--- config.mk ---
export PLATFORM = asap7
export DESIGN_NAME = uart_tx_arbiter
export DESIGN_NICKNAME = d
export VERILOG_FILES = /design/src/rtl/uart_pkg.sv /design/src/rtl/uart_rr_pick.sv /design/src/rtl/uart_tx_arbiter.sv
export SDC_FILE = /design/constraint.sdc
export NUM_CORES = 1
export LEC_CHECK = 0
export BUFFER_PORTS_ARGS = -buffer_cell BUFx4_ASAP7_75t_R
export CORE_MARGIN = 2.5
export CORE_UTILIZATION = 46
export CORNER = TC
export CTS_BUF_LIST = BUFx8_ASAP7_75t_R
export DETAILED_ROUTE_END_ITERATION = 8
export HOLD_SLACK_MARGIN = 2.0
export PLACE_DENSITY_LB_ADDON = 0.3
export SETUP_SLACK_MARGIN = 10.0
export SLEW_MARGIN = 20
export SYNTH_ARGS = -nofsm -noshare
export SYNTH_HDL_FRONTEND = slang
export SYNTH_SLANG_ARGS = --single-unit
--- constraint.sdc ---
# times in ps, capacitances in fF
create_clock -name clk_i -period 280 [get_ports clk_i]
set_clock_uncertainty 5 [all_clocks]
set_input_delay 14 -clock clk_i [delete_from_list [all_inputs] [get_ports clk_i]]
set_output_delay 14 -clock clk_i [all_outputs]
set_load 1 [all_outputs]
--- src/rtl/uart_pkg.sv ---
`default_nettype none
// +------------------------------------------------------------------+
// | uart_pkg : shared state encodings, width helpers and tag builder |
// | Revision : 1.0                                                   |
// +------------------------------------------------------------------+
package uart_pkg;

   localparam logic [1:0] S_IDLE  = 2'd0;
   localparam logic [1:0] S_START = 2'd1;
   localparam logic [1:0] S_WAIT  = 2'd2;

   // Index width that stays legal for a single-entry range.
   function automatic int idx_width(input int n);
      return (n > 1) ? $clog2(n) : 1;
   endfunction

   // Width of a counter that must hold values 0..max_count inclusive.
   function automatic int count_width(input int max_count);
      return (max_count > 0) ? $clog2(max_count + 1) : 1;
   endfunction

   // Tag word is the requester index zero-extended; callers truncate to WORD_LEN.
   function automatic logic [63:0] tag_word(input int unsigned idx);
      return 64'(idx);
   endfunction

endpackage
`default_nettype wire

--- src/rtl/uart_rr_pick.sv ---
`default_nettype none
// +------------------------------------------------------------------+
// | uart_rr_pick : rotate-priority picker, search starts at last+1   |
// | Revision     : 1.0                                               |
// +------------------------------------------------------------------+
module uart_rr_pick
   import uart_pkg::*;
#(
   parameter int N_REQ = 4,
   parameter int IDX_W = idx_width(N_REQ)
) (
   input  logic [N_REQ-1:0] valid_i,
   input  logic [IDX_W-1:0] last_i,
   output logic             found_o,
   output logic [IDX_W-1:0] winner_o
);

   localparam logic [IDX_W:0] c_N = (IDX_W + 1)'(N_REQ);

   logic [IDX_W:0] w_sum;

   // Walk offsets from farthest to nearest so the nearest valid entry is written last.
   always_comb begin
      found_o  = 1'b0;
      winner_o = '0;
      w_sum    = '0;
      for (int off = N_REQ; off >= 1; off--) begin
         w_sum = {1'b0, last_i} + (IDX_W + 1)'(off);
         if (w_sum >= c_N) begin
            w_sum = w_sum - c_N;
         end
         if (valid_i[w_sum[IDX_W-1:0]]) begin
            found_o  = 1'b1;
            winner_o = w_sum[IDX_W-1:0];
         end
      end
   end

endmodule
`default_nettype wire

--- src/rtl/uart_tx_arbiter.sv ---
`default_nettype none
// +------------------------------------------------------------------+
// | uart_tx_arbiter : round-robin sharing of one multi-word UART TX  |
// |                   with requester tagging and a frame watchdog    |
// | Revision        : 1.0                                            |
// +------------------------------------------------------------------+
module uart_tx_arbiter
   import uart_pkg::*;
#(
   parameter int N_REQ         = 4,
   parameter int WORD_LEN      = 8,
   parameter int PAYLOAD_WORDS = 3,
   parameter int TIMEOUT       = 65535
) (
   input  logic                                    clk_i,
   input  logic                                    rst_ni,
   input  logic [N_REQ-1:0]                        req_valid_i,
   input  logic [N_REQ*PAYLOAD_WORDS*WORD_LEN-1:0] req_data_i,
   output logic [N_REQ-1:0]                        req_ready_o,
   output logic                                    uart_start_o,
   output logic [(PAYLOAD_WORDS+1)*WORD_LEN-1:0]   uart_data_o,
   input  logic                                    uart_done_i,
   input  logic                                    uart_busy_i,
   output logic [$clog2(N_REQ)-1:0]                grant_o,
   output logic                                    busy_o,
   output logic                                    timeout_o
);

   localparam int c_FRAME_WORDS = PAYLOAD_WORDS + 1;
   localparam int c_PAY_W       = PAYLOAD_WORDS * WORD_LEN;
   localparam int c_FRAME_W     = c_FRAME_WORDS * WORD_LEN;
   localparam int c_IDX_W       = $clog2(N_REQ);
   localparam int c_CNT_W       = count_width(c_FRAME_WORDS);
   localparam int c_WD_W        = count_width(TIMEOUT);

   localparam logic [c_CNT_W-1:0] c_FRAME_CNT = c_CNT_W'(c_FRAME_WORDS);
   localparam logic [c_WD_W-1:0]  c_WD_LAST   = c_WD_W'(TIMEOUT - 1);
   localparam logic [c_IDX_W-1:0] c_LAST_RST  = c_IDX_W'(N_REQ - 1);

   logic [1:0]           r_state;
   logic [c_IDX_W-1:0]   r_last;
   logic [c_IDX_W-1:0]   r_grant;
   logic [c_FRAME_W-1:0] r_data;
   logic                 r_busy;
   logic                 r_timeout;
   logic                 r_done_q;
   logic [c_CNT_W-1:0]   r_word_cnt;
   logic [c_WD_W-1:0]    r_wdog;

   logic                 w_found;
   logic [c_IDX_W-1:0]   w_winner;
   logic [WORD_LEN-1:0]  w_tag;
   logic                 w_done_rise;
   logic                 w_frame_done;
   logic                 w_unused_busy;
   logic [c_PAY_W-1:0]   w_payload [N_REQ];

   for (genvar k = 0; k < N_REQ; k++) begin : g_slice
      assign w_payload[k] = req_data_i[k*c_PAY_W +: c_PAY_W];
   end

   uart_rr_pick #(
      .N_REQ (N_REQ),
      .IDX_W (c_IDX_W)
   ) u_pick (
      .valid_i  (req_valid_i),
      .last_i   (r_last),
      .found_o  (w_found),
      .winner_o (w_winner)
   );

   assign w_tag        = WORD_LEN'(tag_word(32'(w_winner)));
   assign w_done_rise  = uart_done_i & ~r_done_q;
   assign w_frame_done = (r_word_cnt == c_FRAME_CNT) && !uart_done_i;

   // Completion is tracked from done edges alone; the transmitter busy level is not needed.
   assign w_unused_busy = uart_busy_i;

   always_ff @(posedge clk_i) begin
      if (!rst_ni) begin
         r_state    <= S_IDLE;
         r_last     <= c_LAST_RST;
         r_grant    <= '0;
         r_data     <= '0;
         r_busy     <= 1'b0;
         r_timeout  <= 1'b0;
         r_done_q   <= 1'b0;
         r_word_cnt <= '0;
         r_wdog     <= '0;
      end else begin
         r_done_q <= uart_done_i;
         case (r_state)
            S_IDLE: begin
               if (w_found) begin
                  r_data  <= {w_tag, w_payload[w_winner]};
                  r_grant <= w_winner;
                  r_last  <= w_winner;
                  r_busy  <= 1'b1;
                  r_state <= S_START;
               end
            end
            S_START: begin
               r_word_cnt <= '0;
               r_wdog     <= '0;
               r_state    <= S_WAIT;
            end
            S_WAIT: begin
               // A frame that completes on the watchdog's last cycle is not an abort.
               if (w_frame_done) begin
                  r_busy  <= 1'b0;
                  r_state <= S_IDLE;
               end else if (r_wdog == c_WD_LAST) begin
                  r_timeout <= 1'b1;
                  r_busy    <= 1'b0;
                  r_state   <= S_IDLE;
               end else begin
                  r_wdog <= r_wdog + 1'b1;
                  if (w_done_rise && (r_word_cnt != c_FRAME_CNT)) begin
                     r_word_cnt <= r_word_cnt + 1'b1;
                  end
               end
            end
            default: r_state <= S_IDLE;
         endcase
      end
   end

   assign req_ready_o  = (r_state == S_IDLE && w_found) ? (N_REQ'(1) << w_winner) : '0;
   assign uart_start_o = (r_state == S_START);
   assign uart_data_o  = r_data;
   assign grant_o      = r_grant;
   assign busy_o       = r_busy;
   assign timeout_o    = r_timeout;

endmodule
`default_nettype wire

==> results of run 1 <==
==> power groups by stage <==
stage | Clock [W] | Sequential (W) | Combinational [W]
floorplan | 0 | 0.000277 | 0.000234
global placement | 0 | 0.000279 | 0.000335
detailed placement | 0 | 0.000279 | 0.000337
CTS | 0.000148 | 0.000270 | 0.000366
global route | 0.000155 | 0.000270 | 0.000381
finish | 0.000147 | 0.000269 | 0.000366
==> flip-flops by register name, summed over array words and instances, names as in the netlist <==
signal,count
grant_o,2
r_word_cnt,3
uart_data_o,24
r_done_q,1
timeout_o,1
r_last,2
r_wdog,16
busy_o,1
r_state,2
==> per-stage QoR <==
step           cell area (um2)  setup TNS, ps
2_1_floorplan            53.11              0
3_3_place_gp             68.41              0
3_5_place_dp             68.41              0
4_1_cts                  72.04         -133.5
5_1_grt                  72.30         -281.4
6_report                 72.30         -178.1
==> cells by family after synthesis <==
kind of cell	after synthesis
AO/OA/AOI/OAI	147
XOR/XNOR	2
buffers and inverters	94
flip-flops	52
other	1
AND/OR/NAND/NOR	139
==> layer usage <==
layer / track usage / vias up / share of wire
M4: 0.06620 / 114 / 0.18
M7: 0.002564 / - / 0.0036
M2: 0.1395 / 2563 / 0.31
M5: 0.04744 / 2 / 0.10
M3: 0.1343 / 392 / 0.41
M1: - / 1933 / -
M6: 0 / 2 / 0
==> layout make-up <==
type                            instances  area, um2
Tap cell                               76      2.216
Fill cell                             558      36.84
Timing Repair Buffer                  190      19.81
Sequential cell                        52      15.16
Tie cell                                6     0.2624
Multi-Input combinational cell        289      31.67
Clock buffer                            5     0.8748
Clock inverter                          3     0.2770
Inverter                               46      2.027
==> path summary, 6_finish.rpt <==
path	end	from	cells past startpoint
setup / recovery	uart_data_o[15]	r_last[1]	8
hold / removal	r_done_q	uart_done_i	3
setup reg to reg	uart_data_o[15]	r_last[1]	8
hold reg to reg	timeout_o	timeout_o	1
==> synth_stat cells <==
| cell type | instances | area share |
|---|---|---|
| INVx2_ASAP7_75t_R | 1 | 0.0011 |
| BUFx12f_ASAP7_75t_R | 1 | 0.0050 |
| BUFx6f_ASAP7_75t_R | 3 | 0.0083 |
| NOR3x1_ASAP7_75t_R | 1 | 0.0030 |
| OR3x1_ASAP7_75t_R | 8 | 0.013 |
| AO211x2_ASAP7_75t_R | 2 | 0.0089 |
| BUFx3_ASAP7_75t_R | 3 | 0.0050 |
| OR5x1_ASAP7_75t_R | 4 | 0.0089 |
| NOR2x1_ASAP7_75t_R | 4 | 0.0066 |
| XOR2x2_ASAP7_75t_R | 1 | 0.0030 |
| OA21x2_ASAP7_75t_R | 57 | 0.11 |
| XNOR2x2_ASAP7_75t_R | 1 | 0.0030 |
| NAND3x1_ASAP7_75t_R | 1 | 0.0030 |
| OA211x2_ASAP7_75t_R | 10 | 0.022 |
| AO221x1_ASAP7_75t_R | 25 | 0.069 |
| AO32x1_ASAP7_75t_R | 25 | 0.055 |
| AND2x2_ASAP7_75t_R | 37 | 0.061 |
| NAND2x1_ASAP7_75t_R | 10 | 0.017 |
| OR4x1_ASAP7_75t_R | 31 | 0.060 |
| AND3x1_ASAP7_75t_R | 13 | 0.022 |
| AO31x2_ASAP7_75t_R | 1 | 0.0044 |
| AO21x1_ASAP7_75t_R | 8 | 0.013 |
| AO22x1_ASAP7_75t_R | 1 | 0.0025 |
| NAND3x2_ASAP7_75t_R | 1 | 0.0055 |
| OAI21x1_ASAP7_75t_R | 9 | 0.020 |
| DFFHQNx1_ASAP7_75t_R | 52 | 0.29 |
| AND5x1_ASAP7_75t_R | 1 | 0.0022 |
| TIELOx1_ASAP7_75t_R | 1 | 0.00083 |
| OR2x2_ASAP7_75t_R | 3 | 0.0050 |
| BUFx2_ASAP7_75t_R | 39 | 0.054 |
| BUFx4f_ASAP7_75t_R | 2 | 0.0044 |
| AOI21x1_ASAP7_75t_R | 2 | 0.0044 |
| AOI211x1_ASAP7_75t_R | 7 | 0.023 |
| INVx1_ASAP7_75t_R | 45 | 0.037 |
| AND4x1_ASAP7_75t_R | 25 | 0.048 |
==> critical path, stage by stage, from the launching register on <==
cell	delay (ps)
DFFHQNx1_ASAP7_75t_R	60
BUFx3_ASAP7_75t_R	24
INVx2_ASAP7_75t_R	7
OA211x2_ASAP7_75t_R	43
BUFx6f_ASAP7_75t_R	27
BUFx12f_ASAP7_75t_R	21
OA21x2_ASAP7_75t_R	23
OR4x1_ASAP7_75t_R	38
AO32x1_ASAP7_75t_R	33
==> timing repair <==
| item | in CTS | in global routing |
|---|---|---|
| endpoints found under the hold margin | 3 | 0 |
| pin swaps | 13 | 5 |
| setup endpoints to repair | 29 | 30 |
| setup buffers | 12 | 3 |
| resized for setup | 17 | 0 |
| hold buffers | 3 | 0 |
| cloned | 4 | 0 |
==> impl_metrics.tcl, run 1 <==
set metrics [dict create \
    pwr-share-clk 0.188 \
    detail_route.wl_per_cell_um 2.507 \
    synth-seq-cells 52 \
    power_per_cell_area_nw_per_um2 10810 \
    maxSlewHeadroom 0.6958 \
    tritoncts_clock_tree "done" \
    max_cap_viol_count 0 \
    io-pin-count 145 \
    cts_root_buf "BUFx8_ASAP7_75t_R" \
    clock.fmax_mhz 3458 \
    gp_routability_congestion 0.5514 \
    syn_area_per_cell_um2 0.1210 \
    internal-power_w 0.0005392 \
    post-place-ws_ps 1.229 \
    num-nets-final 694 \
    detail_route.vias_per_cell 7.505 \
    m3_routed_wirelength_um 681 \
    peakVddDrop_mv 5.428 \
    setup_repair_after_global_routing_missed_its_margin "true" \
    final_cells 667 \
    fp.dieArea_um2 246.4 \
    power.switching_fraction 0.3102 \
    post_route_core_utilization 0.6624 \
    classification_of_the_worst_setup_path "flip-flop to flip-flop" \
    crit_path_max_fanout 9 \
    synth_fa_ha_area_frac 0 \
    die_y_um 15.70 \
    p_sw_w 0.0002425 \
    critPathRequiredTime_ps 321 \
    violations "setup timing" \
    worst-slew-pin-transition_ps 97.34 \
    leading_cell_type_in_the_layout_fill_and_taps_excluded "BUFx4_ASAP7_75t_R" \
    worst-r2r-setup-slack_ps -9 \
    synth-simple-area-share 0.2559 \
    wirelength_mm 1.672 \
    worst_slack_ps -9.177 \
    clock_path_buffers 2 \
    synth_comb_area_leader "compound AO/OA/AOI/OAI gates" \
    placeableCoreArea_um2 109.1 \
    synth_compound_area_frac 0.3340 \
    post_synth_inst_count 435 \
    port-buffer-count 137 \
    place_inst 637 \
    rows 38 \
    cts_buffers 5 \
    p_comb_frac 0.468 \
    start_util 0.4824 \
    synthesis.yosys.warnings 1 \
    antenna_cells_inserted 0 \
    timing.critical_path.arrival_ps 330 \
    cts.sink_count 52 \
    hold_viol_final 0 \
    htree_levels 2 \
    place.detailed.hpwl_mm 1.291 \
    timing.critical_path.to_type "flip-flop" \
    antenna_left 0 \
    share_of_layout_cells_above_drive_strength_1 0.5347 \
    synthXorXnorAreaFrac 0.006092 \
    fin_crit_sh 1.033 \
    commonest_cells_after_routing_fill_and_taps_aside "BUFx4_ASAP7_75t_R, OA21x2_ASAP7_75t_R, DFFHQNx1_ASAP7_75t_R" \
    drt_first_iter_violations 184 \
    fin_worst_hold_slack_ps 8.452 \
    power_frac_seq 0.345 \
    insertion_delay_ps 50 \
    fp.dieW_um 15.70 \
    wirelength_m2_um 515 \
    gr-usage-all-layers 0.07806 \
    grt_pass1_vias 4690 \
    unique_masters_post_synth 35 \
    synth.yosys.seq_area_share 0.2880 \
    startpoint_type "flip-flop" \
    detailroute.via_count 5006 \
    lkg_pwr_nw 69.31 \
    min_period_ps 289.2 \
    grt_max_degree 26 \
    finalPower_w 0.0007818 \
    min-delay-path-class "input pin to flip-flop" \
    run_status "finished, violations left" \
    flow.area_growth_from_synthesis_pct 37.33 \
    clkTransAtPathRegs_ps 20 \
    final-setup-viol-count 27 \
    route.m4.wl_um 298 \
    grt.overflow.total 0 \
    post-route-drc-count 0 \
    firstDrtPassIters 4 \
    synthesis.area_um2 52.65 \
    drv_slew 0 \
    grt_pass1_wl_mm 2.447 \
]
No activity file was read; power rests on OpenSTA's default activity.
==> run 2: changes to the inputs <==
--- a/config.mk
+++ b/config.mk
@@ -5,12 +5,12 @@
 export SDC_FILE = /design/constraint.sdc
 export NUM_CORES = 1
 export LEC_CHECK = 0
-export BUFFER_PORTS_ARGS = -buffer_cell BUFx4_ASAP7_75t_R
 export CORE_MARGIN = 2.5
 export CORE_UTILIZATION = 46
 export CORNER = TC
 export CTS_BUF_LIST = BUFx8_ASAP7_75t_R
 export DETAILED_ROUTE_END_ITERATION = 8
+export DONT_BUFFER_PORTS = 1
 export HOLD_SLACK_MARGIN = 2.0
 export PLACE_DENSITY_LB_ADDON = 0.3
 export SETUP_SLACK_MARGIN = 10.0
==> run 2 against run 1 <==
Against the previous run: the run still ends with setup timing unresolved; register-to-register slack improved by 8 ps; sequential cell count did not move; non-clock buffer count fell by 83; fmax rose by 2.5%; die area did not move; global-route usage fell by 0.37 points; via count fell by 6.2%; power fell by 6.4%; combinational power fell by 15%; routed wire length fell by 2.7%; largest cell class unchanged.
==> impl_metrics.tcl, run 2 (same netlist as run 1, synthesis figures left out) <==
set metrics [dict create \
    setup_repair_after_global_routing_missed_its_margin "true" \
    worst-slew-pin-transition_ps 130.5 \
    antenna_left 0 \
    antenna_cells_inserted 0 \
    ff_latch_area_um2 15.16 \
    startpoint_type "flip-flop" \
    worstRegToRegCells 7 \
    gp_routability_congestion 0.5727 \
    io-pin-count 145 \
    r2r_start "r_last[1]" \
    maxSlewHeadroom 0.5922 \
    clock.fmax_mhz 3545 \
    die_y_um 15.70 \
    clkTransAtPathRegs_ps 21 \
    post-route-drc-count 0 \
    share_of_layout_cells_above_drive_strength_1 0.4615 \
    detail_route.wl_per_cell_um 2.791 \
    drt_first_iter_violations 194 \
    timing.critical_path.cells "NAND2x1 > OA211x2 > BUFx6f > BUFx12f > OR2x2 > AND4x1" \
    insertion_delay_ps 53 \
    multiInputGateArea_um2 31.70 \
    cts_root_buf "BUFx8_ASAP7_75t_R" \
    postLayoutCellArea_um2 63.03 \
    grt_pass1_vias 4320 \
    r2r-end "uart_data_o[11]" \
    critPathRequiredTime_ps 261 \
    cts.sink_count 52 \
    hold_viol_final 0 \
    min_period_ps 282.1 \
    post_route_core_utilization 0.5775 \
    holdPathStages 3 \
    pwr-share-clk 0.208 \
    htree_levels 2 \
    flow.area_growth_from_synthesis_pct 19.72 \
    fin_crit_sh 1.008 \
    fin_setup_tns_ps -4.894 \
    power.switching_fraction 0.3260 \
    final.fill_count 548 \
    grt_max_degree 35 \
    holdPathEnd "uart_data_o[5]" \
    fp.dieW_um 15.70 \
    min-delay-path-class "input pin to flip-flop" \
    placeableCoreArea_um2 109.1 \
    lkg_pwr_nw 56.70 \
    wirelength_mm 1.627 \
    final-setup-viol-count 3 \
    cpLargestDelayFamily "simple AND/OR/NAND/NOR gates" \
    max_cap_viol_count 0 \
    power_per_cell_area_nw_per_um2 11620 \
    firstDrtPassIters 4 \
    crit_slowest_cell "DFFHQNx1_ASAP7_75t_R" \
    detailroute.via_count 4695 \
    rows 38 \
    port-buffer-count 0 \
    cts_buffers 5 \
    power_frac_seq 0.366 \
    p_comb_frac 0.426 \
    min_from "req_data_i[77]" \
    finalPower_w 0.0007321 \
    tritoncts_clock_tree "done" \
    critical_path.n_buffers_inverters 2 \
    run_status "finished, violations left" \
    crit_path_max_fanout 4 \
    start_util 0.4824 \
    violations "setup timing" \
    largest_reg_flops 24 \
    peakVddDrop_mv 4.357 \
    commonest_cells_after_routing_fill_and_taps_aside "OA21x2_ASAP7_75t_R, DFFHQNx1_ASAP7_75t_R, BUFx2_ASAP7_75t_R" \
    fp.dieArea_um2 246.4 \
    timing.critical_path.arrival_ps 263 \
    place.detailed.hpwl_mm 1.186 \
    timing.critical_path.to_type "output pin" \
    classification_of_the_worst_setup_path "flip-flop to output pin" \
    fin_worst_hold_slack_ps 3.152 \
    num-nets-final 610 \
    worst-r2r-setup-slack_ps -1 \
    detail_route.vias_per_cell 8.053 \
    leading_cell_type_in_the_layout_fill_and_taps_excluded "OA21x2_ASAP7_75t_R" \
    gr-usage-all-layers 0.07434 \
    p_sw_w 0.0002386 \
    postPlaceCellArea_um2 54.81 \
    internal-power_w 0.0004934 \
    grt_pass1_wl_mm 2.337 \
    grt.overflow.total 0 \
    worst_slack_ps -2.112 \
    max_stage_delay_ps 58 \
    drv_slew 0 \
    clock_path_buffers 2 \
]
[run 2: tightest hold or removal path, cell delays in order]
cell	delay, ps
BUFx2_ASAP7_75t_R	15
AO221x1_ASAP7_75t_R	22
AO32x1_ASAP7_75t_R	23
[run 2: layout make-up]
cell class / instances / share of cell area
repair buffers: 107 / 0.1661
tie cells: 6 / 0.004164
inverters: 46 / 0.03215
well taps: 76 / 0.03516
multi-input cells: 288 / 0.5029
clock inverters: 3 / 0.005089
clock buffers: 5 / 0.01388
flip-flops and latches: 52 / 0.2406
[run 2: repair_timing]
action                                  CTS  global route
gates resized for setup                  14            14
cloned                                    1             3
endpoints found under the hold margin    43             1
endpoints found under the setup margin    4            32
setup buffers                            10             6
pin swaps                                 9            32
hold buffers                             51             1
[run 2: metrics by stage]
step / std cells / setup slack, ps
detailed placement: 503 / 12.51
floorplan: 440 / 2.390
global route: 583 / -10.86
CTS: 573 / -2.739
global placement: 503 / 16.14
finish: 583 / -2.112
[run 2: layer usage]
metal	wire, um	GRT usage
M7	0	0
M6	0	0
M3	682	0.1301
M5	160	0.04437
M4	295	0.06381
M2	489	0.1317
[run 2: power groups by stage]
| stage | clock, W | sequential, W | combinational, W |
|---|---|---|---|
| floorplan | 0 | 0.000277 | 0.000234 |
| global placement | 0 | 0.000278 | 0.000255 |
| detailed placement | 0 | 0.000278 | 0.000257 |
| CTS | 0.000155 | 0.000269 | 0.000294 |
| global route | 0.000161 | 0.000269 | 0.000325 |
| finish | 0.000152 | 0.000268 | 0.000312 |
[run 2: worst max-delay path by stage]
stage                     slack, ps  cells past startpoint      start              to
after floorplan                   2                      5  r_wdog[1]      r_wdog[13]
after global placement           16                      5  r_wdog[2]      r_wdog[13]
after detailed placement         13                      5  r_wdog[2]   r_word_cnt[1]
after CTS                        -3                      7  r_last[0]  req_ready_o[2]
after global routing            -11                      7  r_last[1]  req_ready_o[2]
final                            -2                      6  r_last[0]  req_ready_o[0]
==> run 3: changes to the inputs <==
--- a/config.mk
+++ b/config.mk
@@ -5,6 +5,8 @@
 export SDC_FILE = /design/constraint.sdc
 export NUM_CORES = 1
 export LEC_CHECK = 0
+export ABC_AREA = 1
+export CAP_MARGIN = 0
 export CORE_MARGIN = 2.5
 export CORE_UTILIZATION = 46
 export CORNER = TC
@@ -13,6 +15,7 @@
 export DONT_BUFFER_PORTS = 1
 export HOLD_SLACK_MARGIN = 2.0
 export PLACE_DENSITY_LB_ADDON = 0.3
+export RECOVER_POWER = 25
 export SETUP_SLACK_MARGIN = 10.0
 export SLEW_MARGIN = 20
 export SYNTH_ARGS = -nofsm -noshare
==> run 3 against run 2 <==
Against the previous run: the flow still finishes with violations (setup timing); sequential share of layout area down 7.8 points; clock-buffer cell count unchanged; power rose to 3.6 times the previous value; die area increased by 15%; critical path type unchanged; largest cell class unchanged.
==> impl_metrics.tcl, run 3 <==
set metrics [dict create \
    run_status "finished, violations left" \
    violations "setup timing" \
    cts_root_buf "BUFx8_ASAP7_75t_R" \
    wirelength_mm 2.252 \
    hold_viol_final 0 \
    firstDrtPassIters 4 \
    placeableCoreArea_um2 136.7 \
    classification_of_the_worst_setup_path "flip-flop to output pin" \
    synthXorXnorAreaFrac 0.02021 \
    detailroute.via_count 6375 \
    share_of_layout_cells_above_drive_strength_1 0.4432 \
    leading_cell_type_in_the_layout_fill_and_taps_excluded "BUFx2_ASAP7_75t_R" \
    critPathRequiredTime_ps 261 \
    synth.top_cell.area_share 0.2361 \
    fin_setup_tns_ps -1980 \
    synth.cells.most_frequent "OAI21x1_ASAP7_75t_R, AOI21x1_ASAP7_75t_R, INVx1_ASAP7_75t_R, DFFHQNx1_ASAP7_75t_R, NOR2x1_ASAP7_75t_R" \
    antenna_cells_inserted 0 \
    post-place-ws_ps -54.89 \
    timing.critical_path.from "r_last[0]" \
    synth.most_common_cell "OAI21x1_ASAP7_75t_R" \
    timing.critical_path.arrival_ps 333 \
    async_reset_ff_frac 0 \
    r2r_start "r_last[0]" \
    htree_levels 2 \
    p_sw_w 0.001309 \
    gp_routability_congestion 0.5434 \
    antenna_left 0 \
    maxSlewHeadroom 0.7707 \
    drt_first_iter_violations 134 \
    lkg_pwr_nw 86.54 \
    synth_fa_ha_area_frac 0 \
    fin_crit_sh 1.258 \
    unique_masters_post_synth 31 \
    insertion_delay_ps 52 \
    holdPathEnd "uart_data_o[20]" \
    post-route-drc-count 0 \
    power_frac_seq 0.133 \
    synthesis.area_um2 64.21 \
    fp.dieArea_um2 282.7 \
    power_per_cell_area_nw_per_um2 28020 \
    worst-slew-pin-transition_ps 73.37 \
    synth-simple-area-share 0.1889 \
    place_inst 664 \
    detail_route.wl_per_cell_um 2.488 \
    synth_comb_area_leader "compound AO/OA/AOI/OAI gates" \
    detail_route.vias_per_cell 7.044 \
    rows 43 \
    num-nets-final 922 \
    p_comb_frac 0.812 \
    final_cells 905 \
    startpoint_type "flip-flop" \
    worstRegToRegCells 12 \
    min_from "req_data_i[20]" \
    tritoncts_clock_tree "done" \
    gr-usage-all-layers 0.08599 \
    fp.dieW_um 16.81 \
    synth_area_leaders "DFFHQNx1_ASAP7_75t_R, OAI21x1_ASAP7_75t_R, AOI21x1_ASAP7_75t_R" \
    commonest_cells_after_routing_fill_and_taps_aside "BUFx2_ASAP7_75t_R, OAI21x1_ASAP7_75t_R, AOI21x1_ASAP7_75t_R" \
    grt_max_degree 36 \
    io-pin-count 145 \
    setup_repair_after_global_routing_missed_its_margin "true" \
    cts_buffers 5 \
    pwr-share-clk 0.055 \
    cts.sink_count 52 \
    timing.critical_path.to_type "output pin" \
    drv_slew 0 \
    min-delay-path-class "input pin to flip-flop" \
    worst-r2r-setup-slack_ps -71 \
    port-buffer-count 0 \
    r2r-end "uart_data_o[4]" \
    place.detailed.hpwl_mm 1.389 \
    synth_area_leader_cell "DFFHQNx1_ASAP7_75t_R" \
    synthesis.yosys.warnings 1 \
    peakVddDrop_mv 16.79 \
    grt_pass1_wl_mm 3.072 \
    final-setup-viol-count 46 \
    largest_reg_flops 24 \
    flow.area_growth_from_synthesis_pct 45.19 \
    crit_path_max_fanout 8 \
    synth_compound_area_frac 0.4412 \
    die_y_um 16.81 \
    clkTransAtPathRegs_ps 20 \
    power.switching_fraction 0.5012 \
    grt.overflow.total 0 \
    clock_path_buffers 2 \
    grt_pass1_vias 5753 \
    start_util 0.4698 \
    syn_area_per_cell_um2 0.1163 \
    min_period_ps 352.2 \
    synth-main-ff-cell "DFFHQNx1_ASAP7_75t_R" \
    internal-power_w 0.001303 \
    synth-seq-cells 52 \
    post_synth_inst_count 552 \
    max_cap_viol_count 0 \
    synth.yosys.seq_area_share 0.2361 \
    worst_slack_ps -72.18 \
    holdPathStages 5 \
    clock.fmax_mhz 2839 \
]
[run 3: changes by cell type in the layout (fill, tap and decap cells not counted), moves of 23 or more]
cell                 previous run  this run
AO21x1_ASAP7_75t_R              8        36
AO221x1_ASAP7_75t_R            24         0
AND4x1_ASAP7_75t_R             25         2
OAI21x1_ASAP7_75t_R             9       108
OA21x2_ASAP7_75t_R             57         3
NOR2x1_ASAP7_75t_R              3        43
AO32x1_ASAP7_75t_R             25         0
OR4x1_ASAP7_75t_R              31         3
AND2x2_ASAP7_75t_R             36        11
AOI21x1_ASAP7_75t_R             2        98
BUFx3_ASAP7_75t_R              32        61
BUFx2_ASAP7_75t_R              52       197
[run 3: logic make-up (layout without fill, tap and decap cells)]
family	after synthesis	count (layout)
AOI/OAI and AO/OA	250	250
xor gates and xnor gates	8	8
buffers and inverters	114	376
DFF	52	52
other	1	6
and+or+nand+nor	127	127
[run 3: power groups by stage]
| stage | Clock (W) | Combinational (W) | Sequential, W |
|---|---|---|---|
| CTS | 0.000142 | 0.00196 | 0.000347 |
| detailed placement | 0 | 0.00163 | 0.000356 |
| global route | 0.000150 | 0.00219 | 0.000350 |
| finish | 0.000144 | 0.00212 | 0.000348 |
| floorplan | 0 | 0.00142 | 0.000353 |
| global placement | 0 | 0.00161 | 0.000355 |
[run 3: worst max path at each step]
stage / endpoint / depth (start not counted) / slack (ps)
floorplan: grant_o[0] / 12 / -39
global placement: grant_o[0] / 11 / -44
detailed placement: grant_o[0] / 12 / -55
CTS: req_ready_o[2] / 9 / -73
global route: req_ready_o[2] / 10 / -87
finish: req_ready_o[2] / 9 / -72
[run 3: layout make-up]
cell class / count / area (um2)
Fill cell: 602 / 43.45
Multi-Input combinational cell: 385 / 43.30
Timing Repair Buffer: 300 / 27.66
Sequential cell: 52 / 15.16
Inverter: 67 / 3.208
Tap cell: 86 / 2.508
Clock buffer: 5 / 0.8748
Tie cell: 6 / 0.2624
Clock inverter: 3 / 0.1750
Timing Repair inverter: 1 / 0.07290
[run 3: per-layer routing]
metal	GRT usage	wire length (um)	vias to the layer above
M1	-	-	2360
M2	0.1594	645	3284
M3	0.1726	1074	571
M4	0.04626	323	160
M5	0.04106	209	0
M6	0	0	0
M7	0.001412	0	-
[run 3: worst max-delay path, stage by stage (launching register included)]
cell and delay (ps):
DFFHQNx1_ASAP7_75t_R 56, BUFx6f_ASAP7_75t_R 25, XNOR2x1_ASAP7_75t_R 31, OAI21x1_ASAP7_75t_R 27, NAND2x2_ASAP7_75t_R 19, AOI211x1_ASAP7_75t_R 31, BUFx10_ASAP7_75t_R 35, NOR2x2_ASAP7_75t_R 12
BUFx6f_ASAP7_75t_R 18, AND3x4_ASAP7_75t_R 26
[run 3: stage by stage]
stage	util	hold WS [ps]	cell area [um2]	power, W
finish	0.6821	0.7447	93.22	0.002613
global route	0.6821	2.263	93.22	0.002693
CTS	0.6375	-5.787	87.13	0.002453
detailed placement	0.5148	13.40	70.36	0.001989
global placement	0.5148	13.40	70.36	0.001962
floorplan	-	16.04	65.13	0.001774
[run 3: what timing repair did]
| action | CTS | global route |
|---|---|---|
| gates resized for setup | 54 | 18 |
| setup endpoints to repair | 49 | 53 |
| cloned | 5 | 4 |
| hold endpoints to repair | 34 | 24 |
| setup buffers | 21 | 6 |
| hold buffers | 140 | 57 |
| pin swaps | 24 | 22 |
